File: src/rtl/msgPass_config_pkg.sv
// Shared configuration for the message-pass request address sequencer.
// Holds default parameter values and the sequencer state encoding.
package msgPass_config_pkg;

   localparam int DEF_DEPTH      = 16;
   localparam int DEF_ADDR_WIDTH = 4;
   localparam int DEF_CH_NUM     = 2;
   localparam int DEF_DRC_NUM    = 1;
   localparam int DEF_LEN_WIDTH  = 5;

   typedef enum logic [1:0] {
      ST_IDLE  = 2'd0,
      ST_RUN   = 2'd1,
      ST_STALL = 2'd2,
      ST_DONE  = 2'd3
   } state_e;

endpackage

File: src/rtl/msgpass_addr_wrap_add.sv
// Modulo-DEPTH page address adder; operands must already be below DEPTH.
// One extra bit of headroom, at most one DEPTH subtraction.
module msgpass_addr_wrap_add #(
   parameter int DEPTH      = 16,
   parameter int ADDR_WIDTH = 4
) (
   input  logic [ADDR_WIDTH-1:0] a_i,
   input  logic [ADDR_WIDTH-1:0] b_i,
   output logic [ADDR_WIDTH-1:0] sum_o
);

   localparam logic [ADDR_WIDTH:0] DEPTH_W = (ADDR_WIDTH+1)'(DEPTH);

   logic [ADDR_WIDTH:0] sum;

   assign sum   = {1'b0, a_i} + {1'b0, b_i};
   assign sum_o = (sum >= DEPTH_W) ? ADDR_WIDTH'(sum - DEPTH_W)
                                   : sum[ADDR_WIDTH-1:0];

endmodule

File: src/rtl/msgpass_rqst_addr_seq.sv
// Strided multi-channel page address sequencer for message-pass reads.
// Single FSM with stall on request conflict and abort on read_end_i.
module msgpass_rqst_addr_seq
   import msgPass_config_pkg::*;
#(
   parameter int DEPTH      = DEF_DEPTH,
   parameter int ADDR_WIDTH = DEF_ADDR_WIDTH,
   parameter int CH_NUM     = DEF_CH_NUM,
   parameter int DRC_NUM    = DEF_DRC_NUM,
   parameter int LEN_WIDTH  = DEF_LEN_WIDTH
) (
   input  logic                         sys_clk,
   input  logic                         rstn,
   input  logic                         read_begin_i,
   input  logic                         read_end_i,
   input  logic [ADDR_WIDTH-1:0]        base_addr_i,
   input  logic [ADDR_WIDTH-1:0]        stride_i,
   input  logic [LEN_WIDTH-1:0]         len_i,
   input  logic [CH_NUM-1:0]            ch_en_i,
   input  logic [DRC_NUM-1:0]           is_drc_i,
   output logic [CH_NUM*ADDR_WIDTH-1:0] addr_o,
   output logic [CH_NUM-1:0]            addr_valid_o,
   output logic                         busy_o,
   output logic                         done_o,
   output logic                         aborted_o,
   output logic [LEN_WIDTH-1:0]         step_cnt_o
);

   localparam int AW = ADDR_WIDTH;
   localparam int LW = LEN_WIDTH;

   state_e                state_q, state_d;
   logic [AW-1:0]         cur_q, cur_d;
   logic [AW-1:0]         stride_q, stride_d;
   logic [AW-1:0]         cur_adv;
   logic [LW-1:0]         len_q, len_d;
   logic [LW-1:0]         cnt_q, cnt_d;
   logic [LW-1:0]         cnt_inc;
   logic [CH_NUM-1:0]     ch_en_q, ch_en_d;
   logic [CH_NUM-1:0]     valid_q, valid_d;
   logic [CH_NUM*AW-1:0]  addr_q, addr_d;
   logic [CH_NUM*AW-1:0]  addr_off;
   logic                  busy_q, busy_d;
   logic                  done_q, done_d;
   logic                  abort_q, abort_d;
   logic                  load;
   logic                  stall;

   assign stall   = |is_drc_i;
   assign cnt_inc = cnt_q + LW'(1);

   msgpass_addr_wrap_add #(
      .DEPTH      (DEPTH),
      .ADDR_WIDTH (AW)
   ) u_adv (
      .a_i   (cur_q),
      .b_i   (stride_q),
      .sum_o (cur_adv)
   );

   // Channel offsets are taken from the next step address so they register together.
   for (genvar k = 0; k < CH_NUM; k++) begin : g_ch
      msgpass_addr_wrap_add #(
         .DEPTH      (DEPTH),
         .ADDR_WIDTH (AW)
      ) u_off (
         .a_i   (cur_d),
         .b_i   (AW'(k)),
         .sum_o (addr_off[k*AW +: AW])
      );
   end

   always_comb begin
      state_d  = state_q;
      cur_d    = cur_q;
      stride_d = stride_q;
      len_d    = len_q;
      cnt_d    = cnt_q;
      ch_en_d  = ch_en_q;
      valid_d  = valid_q;
      addr_d   = addr_q;
      busy_d   = busy_q;
      done_d   = 1'b0;
      abort_d  = 1'b0;
      load     = 1'b0;

      unique case (state_q)
         ST_IDLE: begin
            if (read_begin_i) begin
               stride_d = stride_i;
               len_d    = len_i;
               ch_en_d  = ch_en_i;
               cur_d    = base_addr_i;
               cnt_d    = '0;
               if (len_i == '0) begin
                  state_d = ST_DONE;
                  done_d  = 1'b1;
               end else begin
                  state_d = ST_RUN;
                  busy_d  = 1'b1;
                  load    = 1'b1;
               end
            end
         end
         ST_RUN, ST_STALL: begin
            if (read_end_i) begin
               state_d = ST_DONE;
               busy_d  = 1'b0;
               valid_d = '0;
               done_d  = 1'b1;
               abort_d = 1'b1;
            end else if (stall) begin
               state_d = ST_STALL;
            end else begin
               cnt_d = cnt_inc;
               if (cnt_inc == len_q) begin
                  state_d = ST_DONE;
                  busy_d  = 1'b0;
                  valid_d = '0;
                  done_d  = 1'b1;
               end else begin
                  state_d = ST_RUN;
                  cur_d   = cur_adv;
                  load    = 1'b1;
               end
            end
         end
         ST_DONE: begin
            state_d = ST_IDLE;
         end
         default: begin
            state_d = ST_IDLE;
         end
      endcase

      if (load) begin
         addr_d  = addr_off;
         valid_d = ch_en_d;
      end
   end

   always_ff @(posedge sys_clk or negedge rstn) begin
      if (!rstn) begin
         state_q  <= ST_IDLE;
         cur_q    <= '0;
         stride_q <= '0;
         len_q    <= '0;
         cnt_q    <= '0;
         ch_en_q  <= '0;
         valid_q  <= '0;
         addr_q   <= '0;
         busy_q   <= 1'b0;
         done_q   <= 1'b0;
         abort_q  <= 1'b0;
      end else begin
         state_q  <= state_d;
         cur_q    <= cur_d;
         stride_q <= stride_d;
         len_q    <= len_d;
         cnt_q    <= cnt_d;
         ch_en_q  <= ch_en_d;
         valid_q  <= valid_d;
         addr_q   <= addr_d;
         busy_q   <= busy_d;
         done_q   <= done_d;
         abort_q  <= abort_d;
      end
   end

   assign addr_o       = addr_q;
   assign addr_valid_o = valid_q;
   assign busy_o       = busy_q;
   assign done_o       = done_q;
   assign aborted_o    = abort_q;
   assign step_cnt_o   = cnt_q;

endmodule

File: config.mk
export PLATFORM = asap7
export DESIGN_NAME = msgpass_rqst_addr_seq
export DESIGN_NICKNAME = d
export VERILOG_FILES = /design/src/rtl/msgPass_config_pkg.sv /design/src/rtl/msgpass_addr_wrap_add.sv /design/src/rtl/msgpass_rqst_addr_seq.sv
export SDC_FILE = /design/constraint.sdc
export NUM_CORES = 1
export LEC_CHECK = 0
export BUFFER_PORTS_ARGS = -buffer_cell BUFx2_ASAP7_75t_R
export CORE_MARGIN = 1
export CORE_UTILIZATION = 58
export CORNER = WC
export CTS_BUF_LIST = BUFx2_ASAP7_75t_R
export CTS_CLUSTER_SIZE = 30
export DETAILED_ROUTE_END_ITERATION = 7
export GPL_TIMING_DRIVEN = 0
export PLACE_DENSITY = 0.83
export SLEW_MARGIN = 20
export SYNTH_ARGS = -nofsm -noshare
export SYNTH_HDL_FRONTEND = slang
export SYNTH_SLANG_ARGS = --single-unit
File: constraint.sdc
# times in ps, capacitances in fF
create_clock -name sys_clk -period 840 [get_ports sys_clk]
set_clock_uncertainty 10 [all_clocks]
set_input_delay 42 -clock sys_clk [delete_from_list [all_inputs] [get_ports sys_clk]]
set_output_delay 42 -clock sys_clk [all_outputs]
set_load 1 [all_outputs]
=== Word-level counts from Yosys, hierarchy flattened ===
Cells that the tools add are included.
W data, S select, Z words.

* Register bits: 35
* Output and inout bits: 18
* Input port bits: 20
* Word-level logic and storage cells: 86

* Add/sub/neg operators: 6
* Order comparisons: 3
* Reductions and logical operators: 10
* Muxes and demuxes: 45
* Eq/ne operators: 11

{| class="wikitable"
|+ Operator list
! kind !! number
|-
| $mux W4 || 7
|-
| $mux W2 || 12
|-
| $mux W1 || 17
|-
| $mux W5 || 3
|-
| $sub A4 B1 Y4 const B || 3
|-
| $ge A5 B5 Y1 const B || 2
|-
| $pmux W5 S2 || 1
|-
| $ne A2 B2 Y1 const B || 4
|-
| $pmux W4 S2 || 1
|-
| $ne A3 B3 Y1 const B || 2
|-
| $pmux W1 S2 || 3
|-
| $pmux W2 S3 || 1
|-
| $add A4 B1 Y5 const B || 1
|-
| $add A4 B4 Y5 || 1
|-
| $add A5 B1 Y5 const B || 1
|-
| $eq A5 B5 Y1 || 1
|-
| $ge A4 B5 Y1 const B || 1
|-
| $logic_not A5 Y1 || 1
|-
| $reduce_and A5 Y1 || 1
|-
| $eq A2 B2 Y1 const B || 2
|-
| $reduce_and A4 Y1 || 1
|-
| $reduce_bool A2 Y1 || 2
|-
| $ne A3 B2 Y1 const B || 1
|-
| $reduce_and A3 Y1 || 1
|-
| 5 further kinds || 5
|}

=== Longest topological paths before layout ===
Gate-level depths: netlist of the first run.

* Depth after elaboration: 10
* Depth in mapped cells: 10

=== Modules after synthesis ===
Synthesis of the first run repeated with hierarchy kept, for this count alone.

* Cells, all modules: 257
* Area total of the unflattened synthesis: 36.523 µm²

{| class="wikitable"
|+ By module, submodules not included
! module !! area an instance (µm²) !! cells each !! times used
|-
| msgpass_rqst_addr_seq || 30.531 || 215 || 1
|-
| msgpass_addr_wrap_add || 1.997 || 14 || 3
|}

=== Least setup slack after synthesis of the first run ===
No wires, ideal clock.

* Kind: reg2reg
* Start point: reg cnt_q[1] (netlist: step_cnt_o[1])
* End point: reg addr_q[7] (netlist: addr_o[7])
* Path buffers: 2
* Data arrival time: 586.8 ps
* Stages on the path, launching flop included: 11
* Setup time: 11.0 ps
* Clock period less this slack: 607.7 ps
* Path slack: 232.3 ps
* Cell sequence: DFFASRHQNx1 > OR3x1 > AND3x1 > OR5x1 > AO22x1 > BUFx6f > AO221x1 > BUFx3 > OA211x2 > OR3x1 > AO31x2

* Cells in the longest elaborated chain, start to end: 9
* Elaborated cells between the ends (all ways): 14

{| class="wikitable"
|+ RTL lines
! element !! RTL line !! RTL
|-
| start, declared || msgpass_rqst_addr_seq.sv:37 || <nowiki>logic [LW-1:0] cnt_q, cnt_d;</nowiki>
|-
| start signal, assigned || msgpass_rqst_addr_seq.sv:160 || <nowiki>cnt_q <= cnt_d;</nowiki>
|-
| $add A5 B1 Y5 (*) || msgpass_rqst_addr_seq.sv:50 || <nowiki>assign cnt_inc = cnt_q + LW'(1);</nowiki>
|-
| $eq A5 B5 Y1 (*) || msgpass_rqst_addr_seq.sv:116 || <nowiki>if (cnt_inc == len_q) begin</nowiki>
|-
| $mux W4 || msgpass_rqst_addr_seq.sv:116 ||
|-
| $mux W4 || msgpass_rqst_addr_seq.sv:112 || <nowiki>end else if (stall) begin</nowiki>
|-
| $mux W4 || msgpass_rqst_addr_seq.sv:106 || <nowiki>if (read_end_i) begin</nowiki>
|-
| $pmux W4 S2 || msgpass_rqst_addr_seq.sv:87 || <nowiki>unique case (state_q)</nowiki>
|-
| $add A4 B1 Y5 || msgpass_addr_wrap_add.sv:16 || <nowiki>assign sum = {1'b0, a_i} + {1'b0, b_i};</nowiki>
|-
| $sub A4 B1 Y4 / $ge A5 B5 Y1 (equally long branches) || msgpass_addr_wrap_add.sv:17 || <nowiki>assign sum_o = (sum >= DEPTH_W) ? ADDR_WIDTH'(sum - DEPTH_W)</nowiki>
|-
| $mux W4 || msgpass_addr_wrap_add.sv:17 ||
|-
| end signal, assigned || msgpass_rqst_addr_seq.sv:163 || <nowiki>addr_q <= addr_d;</nowiki>
|-
| end, declared || msgpass_rqst_addr_seq.sv:41 || <nowiki>logic [CH_NUM*AW-1:0] addr_q, addr_d;</nowiki>
|}

Mark *: on every way between the ends. The rest lies on a longest branch, timed or not.
A chain may end at the register's enable or synchronous reset.

=== Worst setup path after layout of the first run ===
Ends and elaborated chain as after synthesis.

==> flow_summary.rst, run 1 <==
.. list-table::
   :header-rows: 1

   * - Metric
     - Value
   * - Status
     - complete, no violations
   * - Vias/cell
     - just under 6
   * - Fraction of final layout cells with drive strength greater than 1
     - between 30% and 40%
   * - Hold Crit Class
     - input port to register
   * - Final net count
     - 341
   * - Synthesized netlist cell count
     - between 200 and 250
   * - Initial DRC Count
     - 37
   * - Maximum clock path buffer count
     - 2
   * - Power Density
     - a little under 6000 nW/um^2
   * - Distinct cells, synth
     - 33
   * - Time the worst path needs with I/O delays and setup
     - about 650 ps
   * - Number of buffers and inverters on the critical path
     - 2
   * - Count of antenna-violating nets left after detailed routing
     - 0
   * - Area growth, synth to finish
     - 28.1%
   * - Total clock sinks
     - 35
   * - TritonCTS clock tree
     - built
   * - CTS clk-pin slew, worst paths
     - 53 ps
   * - Final cell area excluding filler cells
     - 38.3 sq um
   * - Number of cell rows
     - 26
   * - Clock Root Buffer
     - BUFx2
   * - Mean routed wirelength per cell
     - about 1.5 um
   * - Postcts setup bufs
     - 0
   * - Post-Route Setup TNS
     - 0 ps
   * - Global-route wire length before repair
     - slightly below 900 um
   * - Post-route fraction of the period consumed by the critical path
     - between 70% and 80%
   * - M4 track demand over resource
     - around 2.7%
   * - Port-buffer cells
     - 36
   * - Worst path slowest cell
     - DFFASRHQNx1
   * - Post-synthesis instance area
     - about 30 sq um
   * - Leftover overflow at the end of global routing
     - 0
   * - Max Cap Viol
     - 0
   * - Post-synthesis register bit count
     - 35
   * - Sum of routed wire length over all layers
     - 547 um
   * - Horiz. Die Dim
     - approximately 9.2 um
   * - Number of CTS-inserted buffers
     - 5
   * - Total iterations of the first detailed-routing run
     - 3
   * - Diodes inserted
     - 0
   * - Routed via count
     - 2216
   * - Worst-case hold slack
     - between 10 and 15 ps
   * - Global-route track usage on M2
     - a little under a fifth
   * - Crit path max fanout
     - 10
   * - Residual DRC count
     - 0
   * - I/O Pins
     - 38
   * - All-layer global routing usage
     - under 10%
   * - Placed cell areas
     - roughly 35 sq um
   * - Placeable core region
     - ~50 sq um
   * - Most Frequent Cell on Critical Path
     - OR3x1
   * - Placement Setup Slack
     - 203 ps
   * - Worst setup path class
     - register to register
   * - Worst Setup Slack, final
     - 190 ps
   * - Worst Path Required
     - roughly 910 ps
   * - Sequential area share after synthesis
     - 44.4%
   * - H-tree lvl count
     - 2
   * - Final setup violation count
     - 0
   * - Least-Margin Pin Slew
     - 95.3 ps
   * - Estimated wirelength of the detail-placed design
     - a little over 400 um
   * - Cell family with the largest share of critical-path delay
     - simple AND/OR/NAND/NOR gates
   * - Worst-skew pair later-pin latency
     - just under 80 ps
   * - Final hold vios
     - 0
   * - Total die area
     - 84.2 sq um
   * - Warnings from Yosys
     - 1
   * - Max Freq
     - roughly 1500 MHz
   * - Count of pins over their slew limit
     - 0
   * - Type of element capturing the critical path
     - register
   * - Die height
     - between 9 and 10 um
   * - GRT M3 Usage
     - between 10% and 20%
   * - Global placement routability congestion
     - between 0.5 and 0.6
   * - Setup repair after global routing missed its margin
     - false
   * - Max transition margin
     - 70.2%
   * - Syn avg cell area
     - between 0.1 and 0.15 sq um
   * - List of cells traversed by the critical path
     - OR3x1 > AND3x1 > OR5x1 > AO22x1 > BUFx6f > AO221x1 > BUFx3 > OA211x2 > OR3x1 > AO31x2
   * - Crit path DAT
     - approximately 700 ps
   * - IR Drop Worst-Case VDD
     - between 0.0015 and 0.002 V
   * - Most Used Layer, Global Route
     - M2
   * - Pin count of the biggest net entering global routing
     - 36
   * - Startpoint kind of the worst setup timing path
     - register
   * - Max incr delay on CP
     - between 100 and 150 ps
   * - Initial Utilization
     - between 50% and 60%
   * - Leak pwr
     - 357 nW
   * - Layout filler cell count
     - about 280
   * - Number of global-route vias before repair
     - about 2000
==> cells by family after synthesis <==
family / count (synthesis) / share of synthesized area (%)
simple gates: 67 / 20.3
compound gates: 60 / 22.0
buf+inv: 43 / 7.52
flops: 35 / 44.4
xor+xnor: 7 / 3.76
fa+ha+maj: 3 / 1.81
other cells: 1 / 0.146
==> where the power goes <==
group | internal, mW | switching (mW) | total (mW)
clock | 0.00618 | 0.0137 | 0.0198
sequential | 0.0616 | 0.0119 | 0.0736
combinational | 0.0678 | 0.0647 | 0.133
==> layout by cell type, fill, tap and decap left out, types with 5 or more instances in the layout <==
| cell | netlist | routed |
|---|---|---|
| AND2x2 | 13 | 13 |
| AND3x1 | 8 | 8 |
| AO21x1 | 28 | 28 |
| BUFx2 | 7 | 72 |
| DFFASRHQNx1 | 35 | 35 |
| INVx1 | 33 | 33 |
| NAND2x1 | 11 | 11 |
| NOR2x1 | 12 | 12 |
| OA21x2 | 11 | 11 |
| OAI21x1 | 5 | 5 |
| OR2x2 | 8 | 8 |
| OR3x1 | 7 | 7 |
| TIEHIx1 | 1 | 35 |
==> routing by layer <==
metal / wire (um) / vias to the layer above
M7: 0 / -
M4: 57 / 24
M1: - / 880
M2: 204 / 1188
M6: 0 / 0
M3: 266 / 124
M5: 18 / 0
==> tightest hold or removal path, delay by kind of cell <==
family / cells / cell delay, ps
buffers and inverters: 3 / 69
and+or+nand+nor: 1 / 21
==> synthesized netlist by cell type <==
cell type | number | share of area [%]
FAx1 | 2 | 1.4
TIEHIx1 | 1 | 0.15
AO22x1 | 2 | 0.88
BUFx2 | 7 | 1.7
OR2x2 | 8 | 2.3
NOR2x1 | 12 | 3.5
AO32x1 | 1 | 0.39
OAI22x1 | 4 | 2.0
OR3x1 | 7 | 2.1
MAJx2 | 1 | 0.44
NAND2x1 | 11 | 3.2
BUFx3 | 1 | 0.29
AOI21x1 | 2 | 0.78
OAI21x1 | 5 | 2.0
AND4x1 | 2 | 0.68
INVx2 | 1 | 0.20
OR4x1 | 3 | 1.0
DFFASRHQNx1 | 35 | 44
AO221x1 | 1 | 0.49
AO21x1 | 28 | 8.2
OA211x2 | 1 | 0.39
INVx1 | 33 | 4.8
XNOR2x2 | 4 | 2.1
XOR2x2 | 3 | 1.6
AOI211x1 | 3 | 1.8
OR5x1 | 2 | 0.78
AND3x1 | 8 | 2.3
AO31x2 | 1 | 0.78
AOI221x1 | 1 | 0.68
OA21x2 | 11 | 3.8
AND2x2 | 13 | 3.8
BUFx6f | 1 | 0.49
NAND3x1 | 1 | 0.54
==> metrics by stage <==
stage          total power [mW]  util (%)  instances
6_report                  0.226      76.5        372
5_1_grt                   0.236      76.5        372
4_1_cts                   0.226      74.6        363
3_5_place_dp              0.205      70.9        338
3_3_place_gp              0.204      70.9        338
2_1_floorplan             0.183         -        250
==> area by class of cell <==
class	instances	area (sq um)	area share (%)
tap	52	1.52	3.96
multi-input combinational	137	14.3	37.4
sequential	35	13.3	34.7
inverter	34	1.50	3.93
timing repair buffer	62	4.78	12.5
buffer	9	0.744	1.94
clock buffer	5	0.365	0.953
clock inverter	3	0.248	0.648
tie	35	1.53	4.00
==> final timing paths <==
| kind | from | endpoint | slack [ps] | cells after the start |
|---|---|---|---|---|
| max in group asynchronous | rstn | stride_q[1] | 750 | 5 |
| max reg2reg | step_cnt_o[1] | addr_o[7] | 190 | 10 |
| max | step_cnt_o[1] | addr_o[7] | 190 | 10 |
| min reg2reg | addr_o[4] | addr_o[4] | 71 | 1 |
| min in group asynchronous | rstn | step_cnt_o[3] | 33 | 5 |
| min | read_end_i | aborted_o | 12 | 4 |
==> registers in the layout, summed over array words and instances, names as in the netlist <==
signal	cells
aborted_o	1
addr_o	8
addr_valid_o	2
busy_o	1
ch_en_q	2
cur_q	4
done_o	1
len_q	5
state_q	2
step_cnt_o	5
stride_q	4
==> timing repair <==
action,in CTS,in global routing
endpoints found under the setup margin,0,0
hold buffers,17,7
resized for setup,0,0
endpoints found under the hold margin,48,39
No activity file was read; power rests on OpenSTA's default activity.
==> inputs of run 2 (changes only) <==
Clock period 840 ps to 655 ps, I/O delays scaled along.
==> run 2 against run 1 <==
Against the previous run:
- cell count is 1.1% higher
- clock-buffer cell count unchanged
- die area unchanged
- clock power up 29%
- via count rose by 1.7%
- combinational power is 31% higher
- design area rose by 0.84%
- utilization is 0.64 points higher
- flip-flop and latch count unchanged
- sequential power is 27% higher
- routed wire length is 2.0% higher
- critical path depth did not move
- critical path type unchanged
- largest power group unchanged
- highest routed layer unchanged
==> flow_summary.rst, run 2 (synthesis gave the netlist of run 1 again) <==
.. list-table::
   :header-rows: 1

   * - Metric
     - Value
   * - Final net count
     - 345 (+1.2%)
   * - Final hold vios
     - 0 (unchanged)
   * - Status
     - complete, no violations
   * - Post-Route Setup TNS
     - 0 ps (unchanged)
   * - Capture instance of the worst register-to-register path
     - addr_o[7]
   * - Clock Root Buffer
     - BUFx2
   * - Clock power share
     - 8.7% (about the same)
   * - Critical path startpoint
     - step_cnt_o[2]
   * - Port-buffer cells
     - 36 (unchanged)
   * - M2 WL
     - 202 um (-0.98%)
   * - Reg power frac
     - 31.9% (-0.6 points)
   * - Leak pwr
     - 363 nW (+1.5%)
   * - Setup repair after global routing missed its margin
     - false
   * - Horiz. Die Dim
     - 9.18 um (unchanged)
   * - Final core utilization
     - 77.1% (+0.64 points)
   * - Internal power
     - 176 uW (+30%)
   * - All-layer global routing usage
     - 8.33% (+0.12 points)
   * - Cell family with the largest share of critical-path delay
     - simple AND/OR/NAND/NOR gates
   * - Die height
     - 9.18 um (unchanged)
   * - Count of pins over their slew limit
     - 0 (unchanged)
   * - Number of global-route vias before repair
     - 2024 (+0.60%)
   * - Pin count of the biggest net entering global routing
     - 36 (unchanged)
   * - I/O Pins
     - 38 (unchanged)
   * - Number of CTS-inserted buffers
     - 5 (unchanged)
   * - Power Density
     - 7590 nW/um^2 (+28%)
   * - Vias/cell
     - 5.99 (+0.63%)
   * - Total clock sinks
     - 35 (unchanged)
   * - Most common cell after layout, fill and taps aside
     - BUFx2
   * - Number of cell rows
     - 26 (unchanged)
   * - Top library cells by usage in the layout, fill and taps aside
     - 74 x BUFx2, 35 x DFFASRHQNx1, 35 x TIEHIx1, 33 x INVx1, 28 x AO21x1
   * - Initial DRC Count
     - 33 (-11%)
   * - Count of antenna-violating nets left after detailed routing
     - 0 (unchanged)
   * - Highest routing layer actually used
     - M5
   * - Hold Crit Class
     - input port to register
   * - Global-route wire length before repair
     - 905 um (+1.1%)
   * - Worst Hold Endpoint
     - state_q[0]
   * - List of cells traversed by the critical path
     - OR3x1 > AND3x1 > OR5x1 > AO22x1 > BUFx6f > AO221x1 > BUFx3 > OA211x2 > OR3x1 > AO31x2
   * - Crit path DAT
     - 709 ps (-9 ps)
   * - Type of element capturing the critical path
     - register
   * - Max Freq
     - 1560 MHz (+1.5%)
   * - Most Frequent Cell on Critical Path
     - OR3x1
   * - TritonCTS clock tree
     - built
   * - RR Startpoint
     - step_cnt_o[2]
   * - Sum of routed wire length over all layers
     - 558 um (+2.0%)
   * - Max Cap Viol
     - 0 (unchanged)
   * - CTS clk-pin slew, worst paths
     - 53 ps (about the same)
   * - Startpoint of the worst hold path
     - is_drc_i
   * - Worst-skew pair later-pin latency
     - 79 ps (about the same)
   * - Startpoint kind of the worst setup timing path
     - register
   * - Final cell count without fillers
     - 376 (+1.1%)
   * - Total die area
     - 84.2 sq um (unchanged)
   * - M3 layer wire length in the routed design
     - 273 um (+2.6%)
   * - Post-route fraction of the period consumed by the critical path
     - 97.8% (+20 points)
   * - M4 routed WL
     - 64 um (+12%)
   * - Switching Fraction
     - 39.8% (-0.12 points)
   * - Routed via count
     - 2254 (+1.7%)
   * - Diodes inserted
     - 0 (unchanged)
   * - Maximum clock path buffer count
     - 2 (unchanged)
   * - Total iterations of the first detailed-routing run
     - 4 (+1)
   * - Final setup violation count
     - 0 (unchanged)
   * - Fraction of final layout cells with drive strength greater than 1
     - 38.9% (+0.76 points)
   * - Mean routed wirelength per cell
     - 1.48 um (+0.93%)
   * - Worst Path Required
     - 723 ps (-184 ps)
   * - Least-Margin Pin Slew
     - 94.6 ps (-0.683 ps)
   * - Relative contribution of combinational cells to total power
     - 59.4% (+0.7 points)
   * - H-tree lvl count
     - 2 (unchanged)
   * - Residual DRC count
     - 0 (unchanged)
   * - Number of buffers and inverters on the critical path
     - 2 (unchanged)
   * - Estimated wirelength of the detail-placed design
     - 416 um (unchanged)
   * - Placeable core region
     - 50.0 sq um (unchanged)
   * - Reg2Reg Depth
     - 10 (unchanged)
   * - IR Drop Worst-Case VDD
     - 0.00221 V (+29%)
   * - Power dissipated by switching net loads
     - 116 uW (+29%)
   * - Worst hold path stage count
     - 4 (unchanged)
   * - Max incr delay on CP
     - 127 ps (-6 ps)
   * - Max transition margin
     - 70.4% (+0.21 points)
   * - Worst setup path class
     - register to register
   * - Area growth, synth to finish
     - 29.2%
   * - Initial Utilization
     - 59.7% (unchanged)
   * - Global placement routability congestion
     - 0.518 (unchanged)
   * - Number of gates resized after cts
     - 0 (unchanged)
   * - Setup slack on the worst flop-to-flop path
     - 14 ps (-176 ps)
   * - Worst path slowest cell
     - DFFASRHQNx1
   * - Time the worst path needs with I/O delays and setup
     - 641 ps (-9.38 ps)
   * - Crit path max fanout
     - 10 (unchanged)
   * - Post-placement cell count
     - 338 (unchanged)
   * - Number of flip-flops under the largest register name
     - 8 (unchanged)
   * - Leftover overflow at the end of global routing
     - 0 (unchanged)
run 2: changes by cell type in the layout (fill, tap and decap cells not counted), sizes merged:
cell	previous run	this run
BUF	76	80
run 2: tightest hold or removal path: stages:
cell	delay [ps]
BUFx2	19
BUFx2	28
AO21x1	35
NAND2x1	14
run 2: how the worst max path moves through the flow:
stage | slack, ps | to | cells past startpoint
5_1_grt | 3 | addr_o[7] | 10
6_report | 14 | addr_o[7] | 10
2_1_floorplan | 47 | addr_o[7] | 10
4_1_cts | 11 | addr_o[7] | 10
3_3_place_gp | 24 | addr_o[7] | 10
3_5_place_dp | 18 | addr_o[7] | 10
run 2: per-stage QoR:
| step | instance area, sq um | hold slack [ps] | power, mW | setup WS, ps |
|---|---|---|---|---|
| 6_report | 38.6 | 9.49 | 0.293 | 14.4 |
| 5_1_grt | 38.6 | 2.83 | 0.305 | 3.45 |
| 4_1_cts | 37.6 | 0.637 | 0.290 | 11.5 |
| 3_5_place_dp | 35.5 | 60.0 | 0.263 | 18.1 |
| 3_3_place_gp | 35.5 | 58.7 | 0.261 | 23.5 |
| 2_1_floorplan | 31.3 | -5.50 | 0.235 | 47.3 |
run 2: power by group through the flow:
stage / logic [mW] / clock network, mW / registers (mW)
after detailed placement: 0.167 / 0 / 0.0960
after global placement: 0.166 / 0 / 0.0956
after CTS: 0.170 / 0.0259 / 0.0945
final: 0.174 / 0.0255 / 0.0935
after global routing: 0.182 / 0.0278 / 0.0948
after floorplan: 0.141 / 0 / 0.0939
run 2: what timing repair did:
item | 4_1_cts | 5_1_grt
hold buffers | 21 | 4
setup endpoints to repair | 0 | 1
setup buffers | 0 | 3
endpoints found under the hold margin | 51 | 36
run 2: area by class of cell:
cell class / count / area, sq um
Clock buffer: 5 / 0.365
Multi-Input combinational cell: 137 / 14.3
Tie cell: 35 / 1.53
Inverter: 34 / 1.50
Sequential cell: 35 / 13.3
Buffer: 9 / 0.744
Fill cell: 284 / 11.5
Timing Repair Buffer: 66 / 5.10
Clock inverter: 3 / 0.248
Tap cell: 52 / 1.52
run 2: metal layers:
metal / up-vias / GRT usage [%]
M1: 888 / -
M6: 0 / 0
M4: 23 / 2.83
M7: - / 0
M5: 0 / 2.65
M2: 1204 / 19.0
M3: 139 / 16.2
==> inputs of run 3 (changes only) <==
Settings changed: CORE_UTILIZATION 58 to 57, CTS_BUF_LIST BUFx2_ASAP7_75t_R to BUFx16f_ASAP7_75t_R, PLACE_DENSITY 0.83 to 0.82.
==> run 3 against run 2 <==
Against the previous run:
- sequential power grew 2%
- die area grew 1.4%
- global-route usage is essentially flat
- worst setup slack lost 1.4 ps
- non-clock buffer count shrank 23
- utilization shrank 2.1 points
- flip-flop and latch count is the same
- maximum frequency shrank 0.22%
- clock power grew 150%
- design area shrank 2.0%
- total power grew 13%
- largest cell class unchanged
==> flow_summary.rst, run 3 (synthesis gave the netlist of run 1 again) <==
.. list-table::
   :header-rows: 1

   * - Metric
     - Value
   * - Status
     - complete, no violations
   * - Leak pwr
     - 363 nW (+0.12%)
   * - Estimated wirelength of the detail-placed design
     - 419 um (+0.72%)
   * - TritonCTS clock tree
     - built
   * - Layout filler cell count
     - 270 (-4.9%)
   * - Clock Root Buffer
     - BUFx16f
   * - Diodes inserted
     - 0 (unchanged)
   * - Horiz. Die Dim
     - 9.24 um (+0.68%)
   * - IR Drop Worst-Case VDD
     - 0.00267 V (+21%)
   * - Max Cap Viol
     - 0 (unchanged)
   * - Post-Route Setup TNS
     - 0 ps (unchanged)
   * - Number of global-route vias before repair
     - 1963 (-3.0%)
   * - Number of CTS-inserted buffers
     - 5 (unchanged)
   * - Least-Margin Pin Slew
     - 225 ps (+130 ps)
   * - Power dissipated by switching net loads
     - 121 uW (+3.9%)
   * - I/O Pins
     - 38 (unchanged)
   * - Reg power frac
     - 28.7% (-3.2 points)
   * - Placeable core region
     - 50.4 sq um (+0.76%)
   * - Internal power
     - 210 uW (+19%)
   * - Final setup violation count
     - 0 (unchanged)
   * - Worst Path Required
     - 691 ps (-32 ps)
   * - Worst setup path class
     - register to register
   * - Highest routing layer actually used
     - M5
   * - Most common cell after layout, fill and taps aside
     - BUFx2
   * - M3 layer wire length in the routed design
     - 263 um (-3.7%)
   * - Worst Hold Endpoint
     - len_q[2]
   * - Number of cell rows
     - 26 (unchanged)
   * - Final core utilization
     - 75.0% (-2.1 points)
   * - Total clock sinks
     - 35 (unchanged)
   * - Power Density
     - 8760 nW/um^2 (+16%)
   * - Initial Utilization
     - 59.2% (-0.45 points)
   * - Global placement routability congestion
     - 0.538 (+3.9%)
   * - Vias/cell
     - 6.25 (+4.3%)
   * - Maximum clock path buffer count
     - 2 (unchanged)
   * - Type of element capturing the critical path
     - register
   * - RR Startpoint
     - step_cnt_o[2]
   * - M2 WL
     - 207 um (+2.5%)
   * - Count of pins over their slew limit
     - 0 (unchanged)
   * - Startpoint of the worst hold path
     - len_i[2]
   * - Total die area
     - 85.3 sq um (+1.4%)
   * - Final hold vios
     - 0 (unchanged)
   * - Leftover overflow at the end of global routing
     - 0 (unchanged)
   * - Routed via count
     - 2208 (-2.0%)
   * - Worst-skew pair later-pin latency
     - 55 ps (-24 ps)
   * - Relative contribution of combinational cells to total power
     - 52.2% (-7.2 points)
   * - Crit path DAT
     - 678 ps (-30 ps)
   * - Residual DRC count
     - 0 (unchanged)
   * - Crit path max fanout
     - 10 (unchanged)
   * - Global-route wire length before repair
     - 905 um (unchanged)
   * - Clock power share
     - 19.1% (+10 points)
   * - H-tree lvl count
     - 2 (unchanged)
   * - Post-route fraction of the period consumed by the critical path
     - 98.0% (+0.22 points)
   * - Mean routed wirelength per cell
     - 1.57 um (+5.8%)
   * - Fraction of final layout cells with drive strength greater than 1
     - 34.2% (-4.7 points)
   * - Number of flip-flops under the largest register name
     - 8 (unchanged)
   * - Worst hold path stage count
     - 2 (-2)
   * - PnR Total Power
     - 331 uW (+13%)
   * - M4 routed WL
     - 64 um (unchanged)
   * - Hold Crit Class
     - input port to register
   * - Sum of routed wire length over all layers
     - 554 um (-0.72%)
   * - Initial DRC Count
     - 29 (-12%)
   * - Count of antenna-violating nets left after detailed routing
     - 0 (unchanged)
   * - Startpoint kind of the worst setup timing path
     - register
   * - Area growth, synth to finish
     - 26.6%
   * - Setup repair after global routing missed its margin
     - false
   * - Number of gates resized after cts
     - 0 (unchanged)
   * - CTS clk-pin slew, worst paths
     - 14 ps (-39 ps)
   * - Setup slack on the worst flop-to-flop path
     - 13 ps (about the same)
   * - Time the worst path needs with I/O delays and setup
     - 642 ps (+1.41 ps)
   * - Max Freq
     - 1560 MHz (-0.22%)
   * - Top library cells by usage in the layout, fill and taps aside
     - 50 x BUFx2, 35 x DFFASRHQNx1, 35 x TIEHIx1, 33 x INVx1, 28 x AO21x1
   * - All-layer global routing usage
     - 8.30% (-0.027 points)
   * - Pin count of the biggest net entering global routing
     - 36 (unchanged)
   * - Worst-case hold slack
     - 2.09 ps (-7.41 ps)
   * - Total iterations of the first detailed-routing run
     - 2 (-2)
   * - Die height
     - 9.24 um (+0.68%)
   * - Port-buffer cells
     - 36 (unchanged)
   * - Final net count
     - 322 (-6.7%)
   * - Max transition margin
     - 29.8% (-41 points)
   * - Capture instance of the worst register-to-register path
     - addr_o[7]
   * - Switching Fraction
     - 36.5% (-3.2 points)
   * - Reg2Reg Depth
     - 10 (unchanged)
[run 3: changes by cell type in the layout (fill, tap and decap cells not counted), sizes merged]
cell  change
BUF      -23
[run 3: repair_timing]
action | CTS | global route
setup buffers | 0 | 5
endpoints found under the hold margin | 1 | 1
hold buffers | 1 | 1
setup endpoints to repair | 0 | 1
[run 3: power groups by stage]
stage          registers, mW  logic, mW  clock network, mW
5_1_grt               0.0961      0.182             0.0651
3_5_place_dp          0.0960      0.168                  0
6_report              0.0950      0.173             0.0633
4_1_cts               0.0956      0.169             0.0633
3_3_place_gp          0.0958      0.165                  0
2_1_floorplan         0.0939      0.141                  0
[run 3: how the worst max path moves through the flow]
| stage | start | to | slack [ps] | cells after the start |
|---|---|---|---|---|
| floorplan | step_cnt_o[1] | addr_o[7] | 47 | 10 |
| global route | step_cnt_o[2] | addr_o[7] | 0.5 | 10 |
| detailed placement | step_cnt_o[1] | addr_o[7] | 18 | 10 |
| global placement | step_cnt_o[1] | addr_o[7] | 22 | 10 |
| CTS | step_cnt_o[1] | addr_o[7] | 13 | 10 |
| finish | step_cnt_o[2] | addr_o[7] | 13 | 10 |
[run 3: per-layer routing]
| layer | track usage (%) | vias up |
|---|---|---|
| M3 | 15.5 | 163 |
| M5 | 2.68 | 0 |
| M4 | 3.28 | 22 |
| M7 | 0 | - |
| M6 | 0 | 0 |
| M2 | 19.3 | 1181 |
| M1 | - | 842 |
[run 3: final cells by class]
type,instances,area (sq um),share of cell area [%]
Timing Repair Buffer,43,3.13,8.29
Multi-Input combinational cell,137,14.3,37.8
Tie cell,35,1.53,4.05
Buffer,9,0.744,1.97
Inverter,34,1.50,3.97
Clock inverter,3,0.190,0.502
Tap cell,52,1.52,4.01
Sequential cell,35,13.3,35.1
Clock buffer,5,1.60,4.24
[run 3: per-stage QoR]
step / worst slack (ps) / area [sq um] / std cells
6_report: 13.0 / 37.8 / 353
5_1_grt: 0.545 / 37.8 / 353
3_3_place_gp: 21.8 / 35.5 / 338
4_1_cts: 13.0 / 37.4 / 347
3_5_place_dp: 17.9 / 35.5 / 338
2_1_floorplan: 47.3 / 31.3 / 250
[run 3: critical path, stage by stage, from the launching register on]
cell and delay [ps]:
DFFASRHQNx1 116, OR3x1 70, AND3x1 32, OR5x1 87
AO22x1 51, BUFx6f 35, AO221x1 47, BUFx3 35
OA211x2 65, OR3x1 50, AO31x2 32
